===== config.mk =====
export PLATFORM = ihp-sg13g2
export DESIGN_NAME = scan_counter_display
export DESIGN_NICKNAME = d
export VERILOG_FILES = /design/src/rtl/scd_pkg.sv /design/src/rtl/scd_digit.sv /design/src/rtl/scan_counter_display.sv
export SDC_FILE = /design/constraint.sdc
export NUM_CORES = 1
export LEC_CHECK = 0
export BUFFER_PORTS_ARGS = -buffer_cell sg13g2_buf_4
export CAP_MARGIN = 15
export CORE_MARGIN = 25
export CORE_UTILIZATION = 54
export CTS_CLUSTER_DIAMETER = 30
export DETAILED_ROUTE_END_ITERATION = 7
export GPL_ROUTABILITY_DRIVEN = 0
export PLACE_DENSITY = 0.83
export RECOVER_POWER = 25
export SYNTH_ARGS = -nofsm -noshare
export SYNTH_HDL_FRONTEND = slang
export SYNTH_HIERARCHICAL = 1
export SYNTH_SLANG_ARGS = --single-unit

===== constraint.sdc =====
create_clock -name clk -period 2.1 [get_ports clk]
set_input_delay 0.42 -clock clk [delete_from_list [all_inputs] [get_ports clk]]
set_output_delay 0.42 -clock clk [all_outputs]
set_load 0.01 [all_outputs]

===== src/rtl/scd_pkg.sv =====
// -----------------------------------------------------------------------------
// scd_pkg
// Shared constants and helpers for the scan_counter_display slice.
//   - MODE_HEX / MODE_DEC : values of the counter radix select input
//   - SEG_0 .. SEG_F      : active-low seven-segment glyphs, bit order {g,f,e,d,c,b,a}
//   - SEG_BLANK           : all segments off
//   - hex_to_sseg()       : nibble to active-low glyph
// -----------------------------------------------------------------------------
package scd_pkg;

   localparam logic MODE_HEX = 1'b0;
   localparam logic MODE_DEC = 1'b1;

   localparam logic [6:0] SEG_0     = 7'b1000000;
   localparam logic [6:0] SEG_1     = 7'b1111001;
   localparam logic [6:0] SEG_2     = 7'b0100100;
   localparam logic [6:0] SEG_3     = 7'b0110000;
   localparam logic [6:0] SEG_4     = 7'b0011001;
   localparam logic [6:0] SEG_5     = 7'b0010010;
   localparam logic [6:0] SEG_6     = 7'b0000010;
   localparam logic [6:0] SEG_7     = 7'b1111000;
   localparam logic [6:0] SEG_8     = 7'b0000000;
   localparam logic [6:0] SEG_9     = 7'b0010000;
   localparam logic [6:0] SEG_A     = 7'b0001000;
   localparam logic [6:0] SEG_B     = 7'b0000011;
   localparam logic [6:0] SEG_C     = 7'b1000110;
   localparam logic [6:0] SEG_D     = 7'b0100001;
   localparam logic [6:0] SEG_E     = 7'b0000110;
   localparam logic [6:0] SEG_F     = 7'b0001110;
   localparam logic [6:0] SEG_BLANK = 7'b1111111;

   function automatic logic [6:0] hex_to_sseg(input logic [3:0] hex);
      logic [6:0] seg;
      case (hex)
         4'h0:    seg = SEG_0;
         4'h1:    seg = SEG_1;
         4'h2:    seg = SEG_2;
         4'h3:    seg = SEG_3;
         4'h4:    seg = SEG_4;
         4'h5:    seg = SEG_5;
         4'h6:    seg = SEG_6;
         4'h7:    seg = SEG_7;
         4'h8:    seg = SEG_8;
         4'h9:    seg = SEG_9;
         4'hA:    seg = SEG_A;
         4'hB:    seg = SEG_B;
         4'hC:    seg = SEG_C;
         4'hD:    seg = SEG_D;
         4'hE:    seg = SEG_E;
         4'hF:    seg = SEG_F;
         default: seg = SEG_BLANK;
      endcase
      return seg;
   endfunction

endpackage


===== src/rtl/scd_digit.sv =====
// -----------------------------------------------------------------------------
// scd_digit
// One 4-bit up/down counter digit with hex or decimal modulus.
// Ports:
//   clk, reset  : board clock, asynchronous active-high reset
//   step_en     : advance this digit this cycle (carry/borrow from below)
//   updown      : 1 = up, 0 = down
//   mode        : MODE_DEC (modulus 10) or MODE_HEX (modulus 16)
//   load        : synchronous load strobe, wins over step_en
//   load_value  : value taken verbatim on load
//   value       : current digit register
//   terminal    : digit sits at its roll-over value for the current direction
// -----------------------------------------------------------------------------
module scd_digit
   import scd_pkg::*;
(
   input  logic       clk,
   input  logic       reset,
   input  logic       step_en,
   input  logic       updown,
   input  logic       mode,
   input  logic       load,
   input  logic [3:0] load_value,
   output logic [3:0] value,
   output logic       terminal
);

   logic [3:0] value_r;
   logic [3:0] max_s;
   logic [3:0] next_s;
   logic       terminal_s;

   // Terminal detection and next value; a decimal digit above 9 counts as
   // terminal going up and snaps to 9 going down.
   always_comb begin
      max_s      = (mode == MODE_DEC) ? 4'd9 : 4'd15;
      terminal_s = 1'b0;
      next_s     = value_r;
      if (updown) begin
         terminal_s = (value_r >= max_s);
         next_s     = terminal_s ? 4'd0 : (value_r + 4'd1);
      end else begin
         terminal_s = (value_r == 4'd0);
         if (terminal_s) begin
            next_s = max_s;
         end else if (value_r > max_s) begin
            next_s = max_s;
         end else begin
            next_s = value_r - 4'd1;
         end
      end
   end

   // Digit register: load has priority over a step.
   always_ff @(posedge clk or posedge reset) begin
      if (reset) begin
         value_r <= 4'd0;
      end else if (load) begin
         value_r <= load_value;
      end else if (step_en) begin
         value_r <= next_s;
      end else begin
         value_r <= value_r;
      end
   end

   assign value    = value_r;
   assign terminal = terminal_s;

endmodule


===== src/rtl/scan_counter_display.sv =====
// -----------------------------------------------------------------------------
// scan_counter_display
// Multi-digit up/down counter with a seven-segment scan driver, all on clk
// using tick enables.
// Parameters: NUM_DIGITS (1..8), CLK_HZ (base step period), SCAN_DIV_W
//   (scan tick every 2^SCAN_DIV_W clocks).
// Ports:
//   clk, reset  : board clock, asynchronous active-high reset
//   enable      : allow counting on step ticks
//   updown      : 1 = up, 0 = down
//   mode        : 1 = decimal, 0 = hex
//   speed       : step period = max(1, CLK_HZ >> speed) cycles
//   load        : synchronous load of load_value (no wrap pulse)
//   load_value  : digit 0 in bits [3:0]
//   count       : current count
//   wrap        : one-cycle pulse on full-chain roll-over
//   sseg        : active-low segments {g,f,e,d,c,b,a}
//   an          : active-low one-hot anode of the scanned digit
// Optional macro LEADING_ZERO_BLANK_EN: blank digits above the most
//   significant nonzero digit (digit 0 always shown).
// -----------------------------------------------------------------------------
module scan_counter_display
   import scd_pkg::*;
#(
   parameter int          NUM_DIGITS = 4,
   parameter int unsigned CLK_HZ     = 100000000,
   parameter int          SCAN_DIV_W = 17
) (
   input  logic                    clk,
   input  logic                    reset,
   input  logic                    enable,
   input  logic                    updown,
   input  logic                    mode,
   input  logic [4:0]              speed,
   input  logic                    load,
   input  logic [4*NUM_DIGITS-1:0] load_value,
   output logic [4*NUM_DIGITS-1:0] count,
   output logic                    wrap,
   output logic [6:0]              sseg,
   output logic [7:0]              an
);

   logic [31:0]           step_cnt_r;
   logic [31:0]           period_s;
   logic                  step_tick_s;
   logic [NUM_DIGITS:0]   chain_s;
   logic [NUM_DIGITS-1:0] term_s;
   logic [3:0]            digit_val_s [NUM_DIGITS];
   logic                  wrap_r;
   logic [SCAN_DIV_W-1:0] scan_div_r;
   logic                  scan_tick_s;
   logic [2:0]            scan_idx_r;
   logic [3:0]            digit_s;
   logic [2:0]            msd_s;
   logic [6:0]            sseg_s;
   logic [7:0]            an_s;

   // Step period; ">=" lets a speed change that shortens the period fire at once.
   always_comb begin
      period_s = 32'(CLK_HZ) >> speed;
      if (period_s == 32'd0) begin
         period_s = 32'd1;
      end else begin
         period_s = period_s;
      end
      step_tick_s = (step_cnt_r >= (period_s - 32'd1));
   end

   // Free-running step counter, independent of enable.
   always_ff @(posedge clk or posedge reset) begin
      if (reset) begin
         step_cnt_r <= 32'd0;
      end else if (step_tick_s) begin
         step_cnt_r <= 32'd0;
      end else begin
         step_cnt_r <= step_cnt_r + 32'd1;
      end
   end

   // A load blocks the chain so it never produces a wrap.
   assign chain_s[0] = step_tick_s & enable & ~load;

   for (genvar g = 0; g < NUM_DIGITS; g++) begin : g_digit
      scd_digit u_digit (
         .clk        (clk),
         .reset      (reset),
         .step_en    (chain_s[g]),
         .updown     (updown),
         .mode       (mode),
         .load       (load),
         .load_value (load_value[4*g +: 4]),
         .value      (digit_val_s[g]),
         .terminal   (term_s[g])
      );
      assign chain_s[g+1]       = chain_s[g] & term_s[g];
      assign count[4*g +: 4]    = digit_val_s[g];
   end

   // Wrap pulse: every digit rolled over in this step.
   always_ff @(posedge clk or posedge reset) begin
      if (reset) begin
         wrap_r <= 1'b0;
      end else begin
         wrap_r <= chain_s[NUM_DIGITS];
      end
   end

   assign scan_tick_s = &scan_div_r;

   // Scan divider and digit index.
   always_ff @(posedge clk or posedge reset) begin
      if (reset) begin
         scan_div_r <= '0;
         scan_idx_r <= 3'd0;
      end else begin
         scan_div_r <= scan_div_r + SCAN_DIV_W'(1);
         if (scan_tick_s) begin
            if (scan_idx_r == 3'(NUM_DIGITS - 1)) begin
               scan_idx_r <= 3'd0;
            end else begin
               scan_idx_r <= scan_idx_r + 3'd1;
            end
         end else begin
            scan_idx_r <= scan_idx_r;
         end
      end
   end

   // Selected digit and most significant nonzero digit position.
   always_comb begin
      digit_s = 4'd0;
      msd_s   = 3'd0;
      for (int i = 0; i < NUM_DIGITS; i++) begin
         if (scan_idx_r == 3'(i)) begin
            digit_s = digit_val_s[i];
         end else begin
            digit_s = digit_s;
         end
         if (digit_val_s[i] != 4'd0) begin
            msd_s = 3'(i);
         end else begin
            msd_s = msd_s;
         end
      end
   end

   // Anode and segment drive, combinational from scan_idx and count.
   always_comb begin
      an_s   = 8'hFF;
      sseg_s = hex_to_sseg(digit_s);
`ifdef LEADING_ZERO_BLANK_EN
      if (scan_idx_r > msd_s) begin
         sseg_s = SEG_BLANK;
      end else begin
         an_s[scan_idx_r] = 1'b0;
      end
`else
      an_s[scan_idx_r] = 1'b0;
`endif
   end

   assign wrap = wrap_r;
   assign sseg = sseg_s;
   assign an   = an_s;

endmodule


===== ihp-sg13g2_excerpts/config.mk =====
# Excerpt of ihp-sg13g2/config.mk
# The design's config.mk overrides what is set with ?=.
export DONT_USE_CELLS += \
sg13g2_lgcp_1 \
sg13g2_sighold \
sg13g2_slgcp_1 \
sg13g2_dfrbp_2
export CORE_MARGIN ?= 17.5
export PLACE_DENSITY ?= 0.65
export MIN_ROUTING_LAYER    ?= Metal2
export MAX_ROUTING_LAYER    ?= Metal5

===== ihp-sg13g2_excerpts/tech.lef =====
# Excerpt of ihp-sg13g2/lef/sg13g2_tech.lef
LAYER Metal1
  TYPE ROUTING ;
  DIRECTION HORIZONTAL ;
  PITCH 0.42 ;
  WIDTH 0.16 ;
END Metal1
LAYER Metal2
  TYPE ROUTING ;
  DIRECTION VERTICAL ;
  PITCH 0.48 ;
  WIDTH 0.20 ;
END Metal2
LAYER Metal3
  TYPE ROUTING ;
  DIRECTION HORIZONTAL ;
  PITCH 0.42 ;
  WIDTH 0.20 ;
END Metal3
LAYER Metal4
  TYPE ROUTING ;
  DIRECTION VERTICAL ;
  PITCH 0.48 ;
  WIDTH 0.20 ;
END Metal4
LAYER Metal5
  TYPE ROUTING ;
  DIRECTION HORIZONTAL ;
  PITCH 0.42 ;
  WIDTH 0.20 ;
END Metal5
# Excerpt of ihp-sg13g2/lef/sg13g2_stdcell.lef
SITE CoreSite
  CLASS CORE ;
  SIZE 0.48 BY 3.78 ;
END CoreSite

===== ihp-sg13g2_excerpts/setRC.tcl =====
# Excerpt of ihp-sg13g2/setRC.tcl
# Resistance in kohm and capacitance in pF, per um of wire. Final timing uses extracted values instead.
set_layer_rc -layer Metal2 -resistance 2.53519E-03 -capacitance 1.69121E-04
set_layer_rc -layer Metal3 -resistance 1.54329E-03 -capacitance 1.82832E-04
set_layer_rc -layer Metal4 -resistance 6.31424E-04 -capacitance 1.66454E-04
set_layer_rc -layer Metal5 -resistance 6.84051E-04 -capacitance 8.57431E-05
set_wire_rc -signal -resistance 2.07259E-03 -capacitance 1.73072E-04
set_wire_rc -clock -resistance 2.48603E-03 -capacitance 1.44812E-04

===== ihp-sg13g2_excerpts/cells.lib =====
/* Parts of the Liberty data used for synthesis and timing (excerpt, values as in the source). It
   holds, for a selection of cell families, the type with the most total area after synthesis (run
   1). Some cells of the worst setup path after synthesis (run 1) are included. Delay tables are
   given for some arcs of that path. The other tables are samples, cut to their first index points.
   Everything else is left out. */
/* ihp-sg13g2/lib/sg13g2_stdcell_typ_1p20V_25C.lib */
library (sg13g2_stdcell_typ_1p20V_25C) {
  delay_model : table_lookup;
  capacitive_load_unit (1,pf);
  leakage_power_unit : "1pW";
  time_unit : "1ns";
  voltage_unit : "1V";
  nom_temperature : 25;
  nom_voltage : 1.2;
  operating_conditions (sg13g2_stdcell_typ_1p20V_25C) {
    process : 1;
    temperature : 25;
    voltage : 1.2;
  }
  lu_table_template (TIMING_DELAY_7x7ds1) {
    variable_1 : input_net_transition;
    variable_2 : total_output_net_capacitance;
  }
  power_lut_template (passive_POWER_7x1ds1) {
    variable_1 : input_transition_time;
  }
  cell (sg13g2_dfrbpq_1) {
    area : 48.9888;
    cell_leakage_power : 510.516;
    pin (Q) {
      direction : "output";
      function : "IQ";
    }
    pin (CLK) {
      direction : "input";
      capacitance : 0.00276968;
      internal_power () {
        rise_power (passive_POWER_7x1ds1) {
          index_1 ("0.0186, 0.0966, 0.174");
          values ( \
            "0.0110468, 0.0106605, 0.0106869" \
          );
        }
      }
    }
    pin (D) {
      direction : "input";
      capacitance : 0.00141962;
    }
    pin (RESET_B) {
      direction : "input";
      capacitance : 0.00508666;
    }
    ff (IQ,IQN) {
      clear : "RESET_B'";
      clocked_on : "CLK";
      next_state : "D";
    }
  }
  cell (sg13g2_nand2_1) {
    area : 7.2576;
    cell_leakage_power : 81.2456;
    pin (Y) {
      direction : "output";
      function : "!(A*B)";
    }
    pin (A) {
      direction : "input";
      capacitance : 0.00288593;
    }
    pin (B) {
      direction : "input";
      capacitance : 0.00297812;
    }
  }
  cell (sg13g2_o21ai_1) {
    area : 9.072;
    cell_leakage_power : 126.64;
    pin (Y) {
      direction : "output";
      function : "!((A1+A2)*B1)";
      timing () {
        related_pin : "A2";
        timing_sense : negative_unate;
        timing_type : combinational;
        cell_rise (TIMING_DELAY_7x7ds1) {
          index_1 ("0.0186, 0.0966, 0.174, 0.3294, 0.6408, 1.263, 2.5074");
          index_2 ("0.001, 0.0234, 0.039, 0.0648, 0.108, 0.18, 0.3");
          values ( \
            "0.0584838, 0.216364, 0.323736, 0.501108, 0.797254, 1.29094, 2.11355", \
            "0.0878974, 0.251992, 0.359716, 0.537206, 0.834034, 1.32767, 2.1505", \
            "0.108542, 0.286795, 0.394957, 0.572486, 0.869307, 1.3633, 2.186", \
            "0.138326, 0.351492, 0.466028, 0.646014, 0.942668, 1.43697, 2.25916", \
            "0.182284, 0.454787, 0.590403, 0.787454, 1.09313, 1.58775, 2.4096", \
            "0.246029, 0.602823, 0.773941, 1.01491, 1.36082, 1.8818, 2.7062", \
            "0.341258, 0.812032, 1.03885, 1.34698, 1.78162, 2.39048, 3.28783" \
          );
        }
      }
    }
    pin (A1) {
      direction : "input";
      capacitance : 0.00337155;
    }
    pin (A2) {
      direction : "input";
      capacitance : 0.0033406;
    }
    pin (B1) {
      direction : "input";
      capacitance : 0.00320963;
    }
  }
  cell (sg13g2_or4_1) {
    area : 14.5152;
    pin (X) {
      direction : "output";
      function : "(A+B+C+D)";
      timing () {
        related_pin : "D";
        timing_sense : positive_unate;
        timing_type : combinational;
        cell_fall (TIMING_DELAY_7x7ds1) {
          index_1 ("0.0186, 0.0966, 0.174, 0.3294, 0.6408, 1.263, 2.5074");
          index_2 ("0.001, 0.0234, 0.039, 0.0648, 0.108, 0.18, 0.3");
          values ( \
            "0.140717, 0.227439, 0.269335, 0.331066, 0.429531, 0.590212, 0.856676", \
            "0.166576, 0.253652, 0.295168, 0.357419, 0.455544, 0.61642, 0.883114", \
            "0.190548, 0.278023, 0.319844, 0.382225, 0.48088, 0.641735, 0.908405", \
            "0.228767, 0.317814, 0.359922, 0.422907, 0.522306, 0.683671, 0.950641", \
            "0.28448, 0.377771, 0.420189, 0.482628, 0.582711, 0.744735, 1.0125", \
            "0.356484, 0.462667, 0.506908, 0.571073, 0.669032, 0.830473, 1.09893", \
            "0.458188, 0.582065, 0.629707, 0.696459, 0.79715, 0.960207, 1.22607" \
          );
        }
      }
    }
    pin (A) {
      direction : "input";
      capacitance : 0.00258785;
    }
    pin (B) {
      direction : "input";
      capacitance : 0.00249715;
    }
    pin (C) {
      direction : "input";
      capacitance : 0.00246439;
    }
    pin (D) {
      direction : "input";
      capacitance : 0.00238229;
    }
  }
  cell (sg13g2_xnor2_1) {
    area : 14.5152;
    cell_leakage_power : 194.767;
    pin (Y) {
      direction : "output";
      function : "!(A^B)";
    }
    pin (A) {
      direction : "input";
      capacitance : 0.00562179;
    }
    pin (B) {
      direction : "input";
      capacitance : 0.00508831;
    }
  }
}

After elaboration in Yosys (flattened, before gate mapping):

Memory sizes are Yosys's and may differ from the RTL's.
Index checks and enable logic that the tools add are counted.
Widths: inputs -> output; s select.

* add/sub/neg operators: 12
* multipliers: 0
* divide/modulo/power cells: 0
* order comparisons: 11
* eq/ne operators: 3
* shift-type cells: 1
* muxes and demuxes: 38
* bitwise operators: 8
* reduce and logical (&&, ||, !) cells: 12

Operator list (count)
* $mux 4: 28
* $mux 32: 2
* $add 32x1->32 const B: 1
* $ge 32x32->1: 1
* $logic_not 32->1: 1
* $shr 27x5->32 const A: 1
* $sub 32x1->32 const B: 1
* $add 17x1->17 const B: 1
* $reduce_and 17->1: 1
* $add 4x1->4 const B: 4
* $ge 4x4->1: 4
* $gt 4x4->1: 4
* $logic_not 4->1: 4
* $sub 4x1->4 const B: 4
* $not 8->8: 1
* $reduce_bool 2->1: 4
* $and 1x1->1: 6
* $eq 3x2->1 const B: 2
* $mux 3: 2
* $mux 1: 5
* $lt 3x4->1 const B: 1
* $add 3x1->3 const B: 1
* $demux 1 s3: 1
* $eq 3x1->1 const B: 1
* other kinds (4): 4

* register bits: 69
* bits in latches: 0
* memory bits (writable): 0
* bits in read-only memories: 112
* input bits: 27
* output and inout bits: 32
* word-level logic and storage cells: 94
* memories: 1

Memory list
* (name not given): words 16, bits a word 7, rd ports 1, clocked after Yosys merged registers in 0, write ports 0, line scd_pkg.sv:34 `case (hex)`

Logic depth before layout (Yosys ltp):

Gate-level depths: netlist (run 1).

* word-level depth: 12
* depth in mapped cells: 18
* gate-level depth less buffers: 13

By module:

The synthesis (run 1) kept the hierarchy.

By module, submodules not included
* scan_counter_display: times used 1, cells each 523, area each 7013.7 µm², sequential area each 2351.5 µm²
* scd_digit: times used 4, cells each 62, area each 798.3 µm², sequential area each 196.0 µm²

Worst setup path before layout (run 1):

No wires, ideal clock.

* path kind: input-to-reg
* start point: in speed[2]
* end point: reg g_digit[1].u_digit.value_r[1]
* library setup time: 132 ps
* data arrival time: 2171 ps
* required time: 1968 ps
* path slack: -204 ps
* stages on the path: 16
* buffers on the path: 4
* cells stage by stage: buf_4 > buf_4 > inv_1 > a221oi_1 > xnor2_1 > or4_1 > nor4_1 > nand3b_1 > o21ai_1 > buf_2 > buf_8 > and3_1 > and2_1 > o21ai_1 > a21oi_1 > a221oi_1

* cells in the longest elaborated chain, start to end: 9

Ends and longest elaborated chain
* start: declaration: line scan_counter_display.sv:34 `input logic [4:0] speed,`
* $shr 27x5->32 (*): line scan_counter_display.sv:60 `period_s = 32'(CLK_HZ) >> speed;`
* $logic_not 32->1: line scan_counter_display.sv:61 `if (period_s == 32'd0) begin`
* $mux 32 (*): line scan_counter_display.sv:61
* $sub 32x1->32 (*): line scan_counter_display.sv:66 `step_tick_s = (step_cnt_r >= (period_s - 32'd1));`
* $ge 32x32->1 (*): line scan_counter_display.sv:66
* $and 1x1->1 (*) (2 in a row): line scan_counter_display.sv:81 `assign chain_s[0] = step_tick_s & enable & ~load;`
* $and 1x1->1 (*): line scan_counter_display.sv:95 `assign chain_s[g+1] = chain_s[g] & term_s[g];`
* net chain_s[1]: line scan_counter_display.sv:46 `logic [NUM_DIGITS:0] chain_s;`
* $reduce_bool 2->1 (no source line) (*)
* end signal: assignment: line scd_digit.sv:59 `value_r <= load_value;`
* end signal: assignment: line scd_digit.sv:61 `value_r <= next_s;`
* end signal: assignment: line scd_digit.sv:63 `value_r <= value_r;`
* end: declaration: line scd_digit.sv:28 `logic [3:0] value_r;`

Mark *: on every way through the listed nets, which the timed path passes. The rest lies on a longest branch.
A chain may end at the register's enable or synchronous reset.

Worst setup path after layout (run 1):

* start point: in speed[2]
* end point: reg g_digit[0].u_digit.value_r[3]

* cells in the longest elaborated chain, start to end: 8

Ends and longest elaborated chain (line)
* $shr 27x5->32 (*): scan_counter_display.sv:60
* $logic_not 32->1: scan_counter_display.sv:61
* $mux 32 (*): scan_counter_display.sv:61
* $sub 32x1->32 (*): scan_counter_display.sv:66
* $ge 32x32->1 (*): scan_counter_display.sv:66
* $and 1x1->1 (*) (2 in a row): scan_counter_display.sv:81
* net chain_s[0]: scan_counter_display.sv:46
* $reduce_bool 2->1 (no source line) (*)
* end signal: assignment: scd_digit.sv:59
* end signal: assignment: scd_digit.sv:61
* end signal: assignment: scd_digit.sv:63
* end: declaration: scd_digit.sv:28

Marked as above.

Use of the excerpt's cells after synthesis (run 1):

Instances and area
* dfrbpq_1: count 64, total area 3135.3 µm²
* o21ai_1: count 78, total area 707.6 µm²
* xnor2_1: count 36, total area 522.5 µm²
* nand2_1: count 67, total area 486.3 µm²
* or4_1: count 6, total area 87.1 µm²
* other types (27): count 520, total area 5268.0 µm²
* all cells: count 771, total area 10206.8 µm²

Cell delays on the worst setup path before layout (run 1):

No wires, ideal clock.

* path kind: input-to-reg
* input arrival: 0.4200 ns

Arcs
* buf_4: timing arc A to X, transitions rise to rise, input slew 0.0000 ns, fanout 10, load capacitance 0.0363 pF, cell delay 0.0897 ns
* buf_4: timing arc A to X, transitions rise to rise, input slew 0.0521 ns, fanout 10, load capacitance 0.0305 pF, cell delay 0.1130 ns
* inv_1: timing arc A to Y, transitions rise to fall, input slew 0.0482 ns, fanout 6, load capacitance 0.0176 pF, cell delay 0.0734 ns
* a221oi_1: timing arc A2 to Y, transitions fall to rise, input slew 0.0636 ns, fanout 3, load capacitance 0.0115 pF, cell delay 0.2300 ns
* xnor2_1: timing arc B to Y, transitions rise to fall, input slew 0.2113 ns, fanout 1, load capacitance 0.0023 pF, cell delay 0.0956 ns
* or4_1: timing arc D to X, transitions fall to fall, input slew 0.0471 ns, fanout 1, load capacitance 0.0030 pF, cell delay 0.1578 ns
* nor4_1: timing arc C to Y, transitions fall to rise, input slew 0.0421 ns, fanout 2, load capacitance 0.0060 pF, cell delay 0.1649 ns
* nand3b_1: timing arc C to Y, transitions rise to fall, input slew 0.1672 ns, fanout 1, load capacitance 0.0032 pF, cell delay 0.1149 ns
* o21ai_1: timing arc A2 to Y, transitions fall to rise, input slew 0.0647 ns, fanout 1, load capacitance 0.0027 pF, cell delay 0.0878 ns
* buf_2: timing arc A to X, transitions rise to rise, input slew 0.0698 ns, fanout 5, load capacitance 0.0215 pF, cell delay 0.1124 ns
* buf_8: timing arc A to X, transitions rise to rise, input slew 0.0563 ns, fanout 10, load capacitance 0.0287 pF, cell delay 0.0851 ns
* and3_1: timing arc B to X, transitions rise to rise, input slew 0.0294 ns, fanout 5, load capacitance 0.0147 pF, cell delay 0.1496 ns
* and2_1: timing arc B to X, transitions rise to rise, input slew 0.0773 ns, fanout 1, load capacitance 0.0033 pF, cell delay 0.1013 ns
* o21ai_1: timing arc B1 to Y, transitions rise to fall, input slew 0.0314 ns, fanout 1, load capacitance 0.0030 pF, cell delay 0.0429 ns
* a21oi_1: timing arc A1 to Y, transitions fall to rise, input slew 0.0420 ns, fanout 1, load capacitance 0.0031 pF, cell delay 0.0671 ns
* a221oi_1: timing arc B2 to Y, transitions rise to fall, input slew 0.0556 ns, fanout 1, load capacitance 0.0014 pF, cell delay 0.0660 ns

* data arrival time: 2.1714 ns
* required time: 1.9676 ns
* path slack: -0.2038 ns

==> results.md, run 1 <==
| Item | This run |
|:---|:---|
| Result of the run | finished with violations |
| Violations in the final reports | max-fanout violations |
| Worst reg2reg startpoint | step_cnt_r[1] |
| Number of clock buffers inserted by TritonCTS | 17 |
| Final instance area | 12,600 µm² |
| Maximum level of the CTS H-tree | 4 |
| Overall routing resource usage | 8.30% |
| Number of global-route vias before repair | 6,042 |
| Final worst path period need | 2.08 ns |
| Post-route DRC violation count | 0 |
| Flip-flop and latch count after synthesis | 64 |
| Detail-routed net length per standard cell | 23.8 µm |
| Number of max-capacitance violations reported | 0 |
| Share of cells above drive strength 1 | 17.5% |
| Largest delay share family, worst path | compound AO/OA/AOI/OAI gates |
| Peak supply drop | 4.06 mV |
| Final period utilization | 98.8% |
| Area added between synthesis and finish | 23.5% |
| Total of fill cells in the finished design | 828 |
| Row count | 35 |
| Antenna violations before repair | 0 |
| Startpoint of the worst hold path | load_value[8] |
| Final antenna-violating net count | 0 |
| Reg clk slew, reported paths | 0.03 ns |
| Initial core utilization | 56.4% |
| NumNets Final | 1,006 |
| CP arrival | 2.27 ns |
| R2R Setup Slk | 0.13 ns |
| Global-route congestion overflow total | 0 |
| DR vias | 6,434 |
| Power per cell area | 286 nW/µm² |
| Cell depth of the worst flop-to-flop path | 10 |
| Area taken by multi-input logic gates | 6070 µm² |
| Number of detailed-route iterations in the first pass | 5 |
| Number of nets produced by synthesis | 798 |
| Synthesis Warnings | 7 |
| Horizontal die dimension | 187 µm |
| Inst Count DP | 927 |
| Final number of hold-violating endpoints | 0 |
| Ports placed on the boundary | 59 |
| Cell with the most instances after synthesis | sg13g2_o21ai_1 |
| Register area | 3140 µm² |
| Number of clock sinks seen by CTS | 64 |
| Via density per instance | 6.59 |
| Per-instance average area after synthesis | 13.2 µm² |
| Number of antenna cells inserted | 0 |
| Cell type with the highest aggregate area in the netlist | sg13g2_dfrbpq_1 |
| Worst Hold End | g_digit[2].u_digit/value[0] |
| Final core utilization | 69.6% |
| Worst Max-Slew Pin Slew | 0.220 ns |
| Min Hold Slack | 0.273 ns |
| Number of non-filler instances in the completed layout | 977 |
| Pin count of the biggest net entering global routing | 17 |
| Portion of the post-synthesis area used by sequential elements | 30.7% |
| Longest individual stage delay on the worst path | 0.20 ns |
| Clock tree from TritonCTS | done |
| Top cell types by occurrence after synthesis | sg13g2_o21ai_1, sg13g2_nand2_1, sg13g2_dfrbpq_1 |
| Setup repair after global routing missed its margin | true |
| Cells taking the most area after synthesis | sg13g2_dfrbpq_1, sg13g2_o21ai_1, sg13g2_xnor2_1 |
| Clock root cell | sg13g2_buf_4 |
| Most frequently used flop master after synthesis | sg13g2_dfrbpq_1 |
| Setup violation total in the final timing report | 0 |
| Slew margin rel. | 91.2% |
| Clk buf depth | 2 |
| Half-perimeter wire length of the detailed placement result | 17,500 µm |
| Peak Freq | 482 MHz |
| CP cell instances | buf_16 -> buf_16 -> xor2_1 -> a22oi_1 -> buf_1 -> buf_1 -> a21o_1 -> o21ai_1 -> a21oi_1 -> o21ai_1 -> nor4_2 -> o21ai_1 -> buf_4 -> and2_2 -> buf_4 -> inv_4 -> nor2_1 -> a221oi_1 -> a22oi_1 |
| CP startpoint kind | primary input |
| Number of max-fanout violations in the final report | 1 |
| Netlist area before placement | 10,200 µm² |
| Number of buffers and inverters on the critical path | 7 |
| Number of cells on the worst hold path | 3 |
| Wire length of the first global-routing pass | 36,300 µm |
| # Taps | 0 |
| Number of port buffers | 58 |
| Total core area | 18,100 µm² |
| Die H | 187 µm |
| Worst setup path class | primary input to flop |
| Endpoint kind of the worst setup timing path | flop |
| Wirelength, routed | 23,300 µm |
| Worst path most repeated cell | sg13g2_o21ai_1 |
| Worst reg2reg path endpoint | step_cnt_r[25] |
| Slowest CP cell | sg13g2_a22oi_1 |
| Worst endpoint required time | 2.29 ns |
| DR iter-0 viols | 568 |
| Clock latency on the worst-skew pair | 0.33 ns |
| Distinct cell type count of the synthesized netlist | 32 |
| Total leakage power | 442 nW |
| Cell Area, Placed | 11,500 µm² |
| Slew Limit Fails | 0 |
| Maximum fanout along the worst path | 8 |
| Mapped Cells | 771 |
| Final worst clock skew | 0.0107 ns |
| Total Die Area | 35,200 µm² |
| Type of the worst min-delay path | primary input to flop |
| Area share of the largest cell type after synthesis | 30.7% |
power by group:
group / internal [mW] / switching (mW)
Clock: 0.572 / 0.318
Sequential: 1.77 / 0.0818
Combinational: 0.400 / 0.467
cell usage in the layout, fill, tap and decap left out, types with 2 or more instances in the layout:
cell type and count:
sg13g2_xnor2_1 36, sg13g2_nor4_1 4, sg13g2_nand2_1 59, sg13g2_inv_2 5, sg13g2_buf_1 160, sg13g2_xor2_1 12
sg13g2_a21oi_1 48, sg13g2_nor2_1 57, sg13g2_buf_8 29, sg13g2_o21ai_1 78, sg13g2_mux2_1 5, sg13g2_and3_1 16
sg13g2_and2_1 18, sg13g2_dfrbpq_1 62, sg13g2_dfrbpq_2 2, sg13g2_a22oi_1 28, sg13g2_nand3b_1 8, sg13g2_nand2b_1 18
sg13g2_nor4_2 5, sg13g2_nor2_2 9, sg13g2_or3_1 2, sg13g2_a21o_1 16, sg13g2_a221oi_1 23, sg13g2_and2_2 4
sg13g2_a21oi_2 2, sg13g2_buf_2 21, sg13g2_buf_4 57, sg13g2_nor2b_1 13, sg13g2_nand4_1 15, sg13g2_nor2b_2 6
sg13g2_or4_1 6, sg13g2_inv_1 53, sg13g2_and4_1 10, sg13g2_nor3_2 14, sg13g2_nand3_1 27, sg13g2_or2_1 16
sg13g2_inv_4 2, sg13g2_nor3_1 16, sg13g2_nand2_2 8, sg13g2_buf_16 4
per-layer routing:
metal	up-vias	GRT usage, %	routed length (µm)
Metal1	3143	-	-
Metal3	338	12.2	9670
Metal5	-	0	24
Metal4	4	0.136	1530
Metal2	2949	21.9	12000
cells by family (layout without fill, tap and decap cells):
logic type | Yosys count | count (layout) | synth area share [%]
buffers and inverters | 125 | 331 | 11.9
xor gates and xnor gates | 48 | 48 | 6.83
muxes | 5 | 5 | 0.889
and+or+nand+nor | 334 | 334 | 30.0
AOI/OAI and AO/OA | 195 | 195 | 19.6
DFF | 64 | 64 | 30.7
worst max-delay path by stage:
stage          slack, ns  cells past startpoint      from                           to
6_report            0.02                     19  speed[2]  g_digit[0].u_digit/value[3]
5_1_grt            -0.08                     17  speed[2]  g_digit[1].u_digit/value[3]
4_1_cts           0.0007                     16  speed[2]  g_digit[3].u_digit/value[3]
3_5_place_dp       -0.34                     16  speed[2]  g_digit[3].u_digit/value[3]
3_3_place_gp       -0.25                     15  speed[1]  g_digit[3].u_digit/value[3]
2_1_floorplan      -0.14                     16  speed[2]  g_digit[1].u_digit/value[1]
through the flow:
step	setup WS [ns]	total power, mW	setup TNS, ns
after floorplan	-0.141	2.42	-0.982
after global placement	-0.254	2.58	-7.59
after detailed placement	-0.344	2.63	-10.11
after CTS	0.000692	3.53	0
after global routing	-0.0830	3.77	-0.630
final	0.0245	3.61	0
state kept, by name (all words and copies together), names as in the netlist:
register	count
scan_idx_r	3
g_digit.u_digit/value	16
scan_div_r	17
step_cnt_r	27
wrap	1
tightest hold or removal path, stage by stage:
cell and delay (ns):
sg13g2_buf_4 0.06, sg13g2_inv_1 0.03, sg13g2_a22oi_1 0.06
timing repair:
| item | in CTS | in global routing |
|---|---|---|
| hold buffers | 0 | 0 |
| setup buffers | 4 | 30 |
| endpoints found under the setup margin | 8 | 47 |
| gates resized for setup | 9 | 61 |
| cloned | 0 | 0 |
| pin swaps | 2 | 56 |
layout make-up:
cell class	instances	area share, %
multi-input combinational	582	48.2
sequential	64	24.9
timing repair buffer	254	21.0
clock buffer	17	3.11
inverter	60	2.75
Power figures use the tool's default switching activity.
==> run 2: changes to the inputs <==
clock period = 1.7 ns   (was 2.1 ns; I/O delays follow)
==> results.md, run 2 (synthesis results as in run 1) <==
| Item | This run | Delta |
|:---|:---|:---|
| R2R Setup Slk | -0.17 ns | was 0.13 ns |
| Number of antenna cells inserted | 0 | unchanged |
| Setup TNS | -10.14 ns | was 0 ns |
| Total of fill cells in the finished design | 769 | was 828 |
| Metal4 wire len | 2800 µm | was 1530 µm |
| Maximum level of the CTS H-tree | 4 | unchanged |
| Cell depth of the worst flop-to-flop path | 14 | was 10 |
| Number of clock sinks seen by CTS | 64 | unchanged |
| Clock latency on the worst-skew pair | 0.33 ns | about the same |
| Startpoint of the worst hold path | load_value[6] | was load_value[8] |
| NumNets Final | 1,073 | was 1,006 |
| # Taps | 0 | unchanged |
| Global-route congestion overflow total | 0 | unchanged |
| Via density per instance | 6.59 | about the same |
| Row count | 35 | unchanged |
| Number of max-capacitance violations reported | 0 | unchanged |
| Antenna violations before repair | 0 | unchanged |
| Slew Limit Fails | 0 | unchanged |
| Overall routing resource usage | 9.07% | was 8.30% |
| Pin count of the biggest net entering global routing | 17 | unchanged |
| Number of cells on the worst hold path | 3 | unchanged |
| Endpoint kind of the worst setup timing path | flop | unchanged |
| DR iter-0 viols | 671 | was 568 |
| Worst Hold End | g_digit[1].u_digit/value[2] | was g_digit[2].u_digit/value[0] |
| Number of port buffers | 58 | unchanged |
| Worst reg2reg startpoint | step_cnt_r[25] | was step_cnt_r[1] |
| Number of detailed-route iterations in the first pass | 5 | unchanged |
| Worst endpoint required time | 1.89 ns | was 2.29 ns |
| Worst Max-Slew Pin Slew | 0.239 ns | was 0.220 ns |
| Die H | 187 µm | unchanged |
| Peak Freq | 496 MHz |  |
| Final worst path period need | 2.02 ns |  |
| CP startpoint kind | primary input | unchanged |
| Final core utilization | 73.5% | was 69.6% |
| Peak supply drop | 15.0 mV | was 4.06 mV |
| Slew margin rel. | 90.5% | was 91.2% |
| Total Die Area | 35,200 µm² | unchanged |
| Final antenna-violating net count | 0 | unchanged |
| Initial core utilization | 56.4% | unchanged |
| Detail-routed net length per standard cell | 24.8 µm | was 23.8 µm |
| CP arrival | 2.21 ns | was 2.27 ns |
| Result of the run | finished with violations | unchanged |
| Final worst clock skew | 0.00602 ns | was 0.0107 ns |
| Maximum fanout along the worst path | 7 | was 8 |
| Worst reg2reg path endpoint | g_digit[3].u_digit/value[1] | was step_cnt_r[25] |
| Number of max-fanout violations in the final report | 1 | unchanged |
| Register with the most flip-flops | step_cnt_r | unchanged |
| Number of global-route vias before repair | 6,416 | was 6,042 |
| CTS hold repair buffers | 0 | unchanged |
| Ports placed on the boundary | 59 | unchanged |
| Total chip power | 4.65 mW | was 3.61 mW |
| Total core area | 18,100 µm² | unchanged |
| Wirelength, routed | 25,800 µm | was 23,300 µm |
| Setup violation total in the final timing report | 50 | was 0 |
| Clock root cell | sg13g2_buf_4 | unchanged |
| Worst setup path class | primary input to flop | unchanged |
| Metal3 wire length | 9830 µm | was 9670 µm |
| Number of clock buffers inserted by TritonCTS | 17 | unchanged |
| Wire length of the first global-routing pass | 39,200 µm | was 36,300 µm |
| Violations in the final reports | max-fanout violations, negative setup slack | was max-fanout violations |
| Clk buf depth | 2 | unchanged |
| Setup slack after layout | -0.315 ns | was 0.0245 ns |
| Post-route DRC violation count | 0 | unchanged |
| DR vias | 6,882 | was 6,434 |
| Most common cell after layout, fill and taps aside | sg13g2_buf_1 | unchanged |
| Final instance area | 13,300 µm² | was 12,600 µm² |
| Half-perimeter wire length of the detailed placement result | 17,800 µm | was 17,500 µm |
| Setup repair after global routing missed its margin | true | unchanged |
| Sum of routed wire segments on Metal2 | 13,100 µm | was 12,000 µm |
| Type of the worst min-delay path | primary input to flop | unchanged |
| Power per cell area | 349 nW/µm² | was 286 nW/µm² |
| Number of flip-flops under the largest register name | 27 | unchanged |
| Commonest non-fill, non-tap cells in the layout | sg13g2_buf_1, sg13g2_o21ai_1, sg13g2_dfrbpq_1 | unchanged |
| Total leakage power | 414 nW | was 442 nW |
| Clock tree from TritonCTS | done | unchanged |
| Area added between synthesis and finish | 30.3% | was 23.5% |
| Horizontal die dimension | 187 µm | unchanged |
| Inst Count DP | 973 | was 927 |
| Share of cells above drive strength 1 | 19.8% | was 17.5% |
| Number of non-filler instances in the completed layout | 1,044 | was 977 |
| Final period utilization | 119% |  |
| Cell Area, Placed | 11,900 µm² | was 11,500 µm² |
| Reg clk slew, reported paths | 0.03 ns | about the same |
| Final number of hold-violating endpoints | 0 | unchanged |
## run 2: cell types whose count changed in the layout (fill, tap and decap cells not counted), sizes merged
cell / previous run / this run
buf: 271 / 338
## run 2: how the worst max path moves through the flow
stage	startpoint	to	slack [ns]
3_3_place_gp	speed[3]	g_digit[3].u_digit/value[1]	-0.62
5_1_grt	speed[2]	g_digit[3].u_digit/value[3]	-0.45
3_5_place_dp	speed[1]	g_digit[3].u_digit/value[1]	-0.68
2_1_floorplan	speed[2]	g_digit[1].u_digit/value[1]	-0.46
4_1_cts	speed[1]	g_digit[3].u_digit/value[1]	-0.28
6_report	speed[3]	g_digit[3].u_digit/value[1]	-0.32
## run 2: where the power goes
| group | switching, mW | internal [mW] |
|---|---|---|
| clock network | 0.424 | 0.707 |
| registers | 0.0863 | 2.18 |
| logic | 0.668 | 0.576 |
## run 2: layout make-up
type / count / area, µm² / area share (%)
multi-input combinational: 582 / 6150 / 46.2
timing repair buffer: 321 / 3260 / 24.5
sequential: 64 / 3140 / 23.6
clock buffer: 17 / 392 / 2.95
inverter: 60 / 356 / 2.67
## run 2: through the flow
stage / setup slack (ns) / hold WS (ns)
2_1_floorplan: -0.460 / 0.259
3_3_place_gp: -0.623 / 0.269
3_5_place_dp: -0.681 / 0.275
4_1_cts: -0.282 / 0.172
5_1_grt: -0.447 / 0.166
6_report: -0.315 / 0.188
## run 2: per-layer routing
| layer | part of all wire, % | up-vias | GRT usage (%) |
|---|---|---|---|
| Metal5 | 0.27 | - | 0 |
| Metal4 | 11 | 7 | 1.00 |
| Metal1 | - | 3268 | - |
| Metal2 | 51 | 3095 | 24.2 |
| Metal3 | 38 | 512 | 12.5 |
## run 2: what timing repair did
action / in CTS / in global routing
pin swaps: 35 / 42
gates resized for setup: 51 / 62
setup buffers: 48 / 18
endpoints found under the setup margin: 50 / 54
endpoints found under the hold margin: 0 / 0
## run 2: worst max-delay path, cell delays in order
cell and delay [ns]:
sg13g2_buf_4 0.09, sg13g2_buf_2 0.12, sg13g2_inv_1 0.10, sg13g2_o21ai_1 0.10
sg13g2_and3_1 0.18, sg13g2_buf_1 0.07, sg13g2_a21o_1 0.07, sg13g2_a21oi_1 0.11
sg13g2_nor4_2 0.17, sg13g2_nor4_2 0.09, sg13g2_o21ai_1 0.11, sg13g2_buf_4 0.14
sg13g2_and3_2 0.19, sg13g2_and2_1 0.11, sg13g2_o21ai_1 0.06, sg13g2_a21oi_1 0.08
sg13g2_a221oi_1 0.08
==> run 3: changes to the inputs <==
CELL_PAD_IN_SITES_DETAIL_PLACEMENT = 0   (was not set)
CELL_PAD_IN_SITES_GLOBAL_PLACEMENT = 1   (was not set)
CORE_UTILIZATION = 43   (was 54)
PLACE_DENSITY = 0.85   (was 0.83)
SETUP_SLACK_MARGIN = 0.3   (was not set)
==> results.md, run 3 (synthesis results as in run 1) <==
| Item | This run | Delta |
|:---|:---|:---|
| Number of detailed-route iterations in the first pass | 5 | unchanged |
| Area added between synthesis and finish | 36.9% | was 30.3% |
| Metal3 wire length | 10,100 µm | was 9830 µm |
| Global routing Metal2 resource utilization | 20.0% | was 24.2% |
| Total leakage power | 678 nW | was 414 nW |
| Most common cell after layout, fill and taps aside | sg13g2_buf_1 | unchanged |
| Share of cells above drive strength 1 | 20.1% | was 19.8% |
| Antenna violations before repair | 0 | unchanged |
| Maximum fanout along the worst path | 5 | was 7 |
| Clk buf depth | 2 | unchanged |
| Metal4 Usage GRT | 0.127% | was 1.00% |
| Power per cell area | 392 nW/µm² | was 349 nW/µm² |
| R2R Setup Slk | -0.21 ns | was -0.17 ns |
| Commonest non-fill, non-tap cells in the layout | sg13g2_buf_1, sg13g2_o21ai_1, sg13g2_dfrbpq_1 | unchanged |
| Total chip power | 5.48 mW | was 4.65 mW |
| Final antenna-violating net count | 0 | unchanged |
| Number of max-capacitance violations reported | 0 | unchanged |
| Critical path capture point | g_digit[2].u_digit/value[1] | was g_digit[3].u_digit/value[1] |
| Setup slack after layout | -0.344 ns | was -0.315 ns |
| Metal3 global-route usage | 11.3% | was 12.5% |
| Slew margin rel. | 91.1% | was 90.5% |
| Ports placed on the boundary | 59 | unchanged |
| Detail-routed net length per standard cell | 22.5 µm | was 24.8 µm |
| Worst reg2reg path endpoint | g_digit[2].u_digit/value[1] | was g_digit[3].u_digit/value[1] |
| Number of max-fanout violations in the final report | 1 | unchanged |
| Clock tree from TritonCTS | done | unchanged |
| Clock root cell | sg13g2_buf_8 | was sg13g2_buf_4 |
| Register with the most flip-flops | step_cnt_r | unchanged |
| Maximum level of the CTS H-tree | 4 | unchanged |
| Global-route congestion overflow total | 0 | unchanged |
| Die H | 204 µm | was 187 µm |
| Setup violation total in the final timing report | 51 | was 50 |
| Pin count of the biggest net entering global routing | 17 | unchanged |
| Worst reg2reg startpoint | step_cnt_r[25] | unchanged |
| DR iter-0 viols | 487 | was 671 |
| Cell depth of the worst flop-to-flop path | 14 | unchanged |
| Number of clock buffers inserted by TritonCTS | 17 | unchanged |
| Reg clk slew, reported paths | 0.03 ns | about the same |
| Metal4 wire len | 1090 µm | was 2800 µm |
| Wire length of the first global-routing pass | 38,400 µm | was 39,200 µm |
| Row count | 40 | was 35 |
| Violations in the final reports | max-fanout violations, negative setup slack | unchanged |
| DR vias | 6,580 | was 6,882 |
| Initial core utilization | 44.0% | was 56.4% |
| Total core area | 23,200 µm² | was 18,100 µm² |
| Final worst path period need | 2.04 ns | was 2.02 ns |
| NumNets Final | 1,102 | was 1,073 |
| CTS hold repair buffers | 0 | unchanged |
| Overall routing resource usage | 7.61% | was 9.07% |
| CP arrival | 2.20 ns | was 2.21 ns |
| Wirelength, routed | 24,500 µm | was 25,800 µm |
| Setup repair after global routing missed its margin | true | unchanged |
| CP startpoint kind | primary input | unchanged |
| Top Usage Layer GRT | Metal2 | unchanged |
| Post-route DRC violation count | 0 | unchanged |
| Number of antenna cells inserted | 0 | unchanged |
| Worst setup path class | primary input to flop | unchanged |
| Final core utilization | 60.2% | was 73.5% |
| Final number of hold-violating endpoints | 0 | unchanged |
| Worst endpoint required time | 1.86 ns | was 1.89 ns |
| Endpoint kind of the worst setup timing path | flop | unchanged |
| Type of the worst min-delay path | primary input to flop | unchanged |
| Number of global-route vias before repair | 6,394 | was 6,416 |
| Via density per instance | 6.05 | was 6.59 |
| Total Die Area | 41,600 µm² | was 35,200 µm² |
| # Taps | 0 | unchanged |
| Slew Limit Fails | 0 | unchanged |
| Horizontal die dimension | 204 µm | was 187 µm |
| Launching instance or port of the critical path | speed[1] | was speed[3] |
| Number of flip-flops under the largest register name | 27 | unchanged |
| Number of port buffers | 58 | unchanged |
| Peak Freq | 489 MHz | was 496 MHz |
| Final period utilization | 120% | was 119% |
| Result of the run | finished with violations | unchanged |
| Sum of routed wire segments on Metal2 | 13,300 µm | was 13,100 µm |
| Half-perimeter wire length of the detailed placement result | 18,100 µm | was 17,800 µm |
| Worst Max-Slew Pin Slew | 0.224 ns | was 0.239 ns |
| Clock latency on the worst-skew pair | 0.30 ns | was 0.33 ns |
| Final worst clock skew | 0.0107 ns | was 0.00602 ns |
| Peak supply drop | 11.8 mV | was 15.0 mV |
| Number of clock sinks seen by CTS | 64 | unchanged |
-- run 3: per-stage QoR --
stage | setup TNS, ns | cells | worst slack [ns] | area (µm²) | hold slack [ns]
detailed placement | -24.12 | 975 | -0.656 | 12000 | 0.265
CTS | -7.15 | 1068 | -0.269 | 13700 | 0.205
global placement | -22.84 | 975 | -0.638 | 12000 | 0.256
floorplan | -8.21 | 771 | -0.460 | 10400 | 0.250
global route | -14.74 | 1088 | -0.468 | 14000 | 0.203
finish | -9.30 | 1088 | -0.344 | 14000 | 0.228
-- run 3: metal layers --
metal | vias to the layer above | share of wire [%]
Metal2 | 2996 | 54
Metal3 | 239 | 41
Metal1 | 3345 | -
Metal5 | - | 0
Metal4 | 0 | 4.5
-- run 3: how the worst min path moves through the flow --
stage	cells past startpoint	endpoint	startpoint	slack, ns
floorplan	1	scan_div_r[0]	scan_div_r[0]	0.25
detailed placement	1	scan_div_r[0]	scan_div_r[0]	0.27
finish	3	g_digit[1].u_digit/value[1]	load_value[5]	0.23
CTS	3	g_digit[1].u_digit/value[3]	load_value[7]	0.21
global route	3	g_digit[3].u_digit/value[0]	load_value[12]	0.20
global placement	1	scan_div_r[0]	scan_div_r[0]	0.26
-- run 3: final cells by class --
cell class | count | area [µm²]
repair buffers | 350 | 3480
clock buffers | 32 | 858
multi-input cells | 582 | 6130
fillers | 1270 | 9250
flip-flops and latches | 64 | 3150
inverters | 60 | 359
-- run 3: where the power goes --
group | internal (mW) | switching [mW]
sequential | 2.19 | 0.0766
clock | 1.50 | 0.567
combinational | 0.540 | 0.605
total | 4.23 | 1.25
-- run 3: critical path, cell delays in order --
cell and delay, ns:
sg13g2_buf_16 0.06, sg13g2_or2_1 0.14, sg13g2_a221oi_1 0.18, sg13g2_buf_2 0.13, sg13g2_xnor2_1 0.07, sg13g2_or4_1 0.21
sg13g2_nor4_2 0.19, sg13g2_nand3b_1 0.12, sg13g2_o21ai_1 0.11, sg13g2_buf_4 0.14, sg13g2_buf_1 0.08, sg13g2_and2_2 0.13
sg13g2_and2_1 0.10, sg13g2_o21ai_1 0.05, sg13g2_a21oi_1 0.07, sg13g2_a221oi_1 0.08
-- run 3: timing repair --
action / 4_1_cts / 5_1_grt
endpoints found under the setup margin: 58 / 62
resized for setup: 70 / 35
setup buffers: 61 / 20
pin swaps: 50 / 30
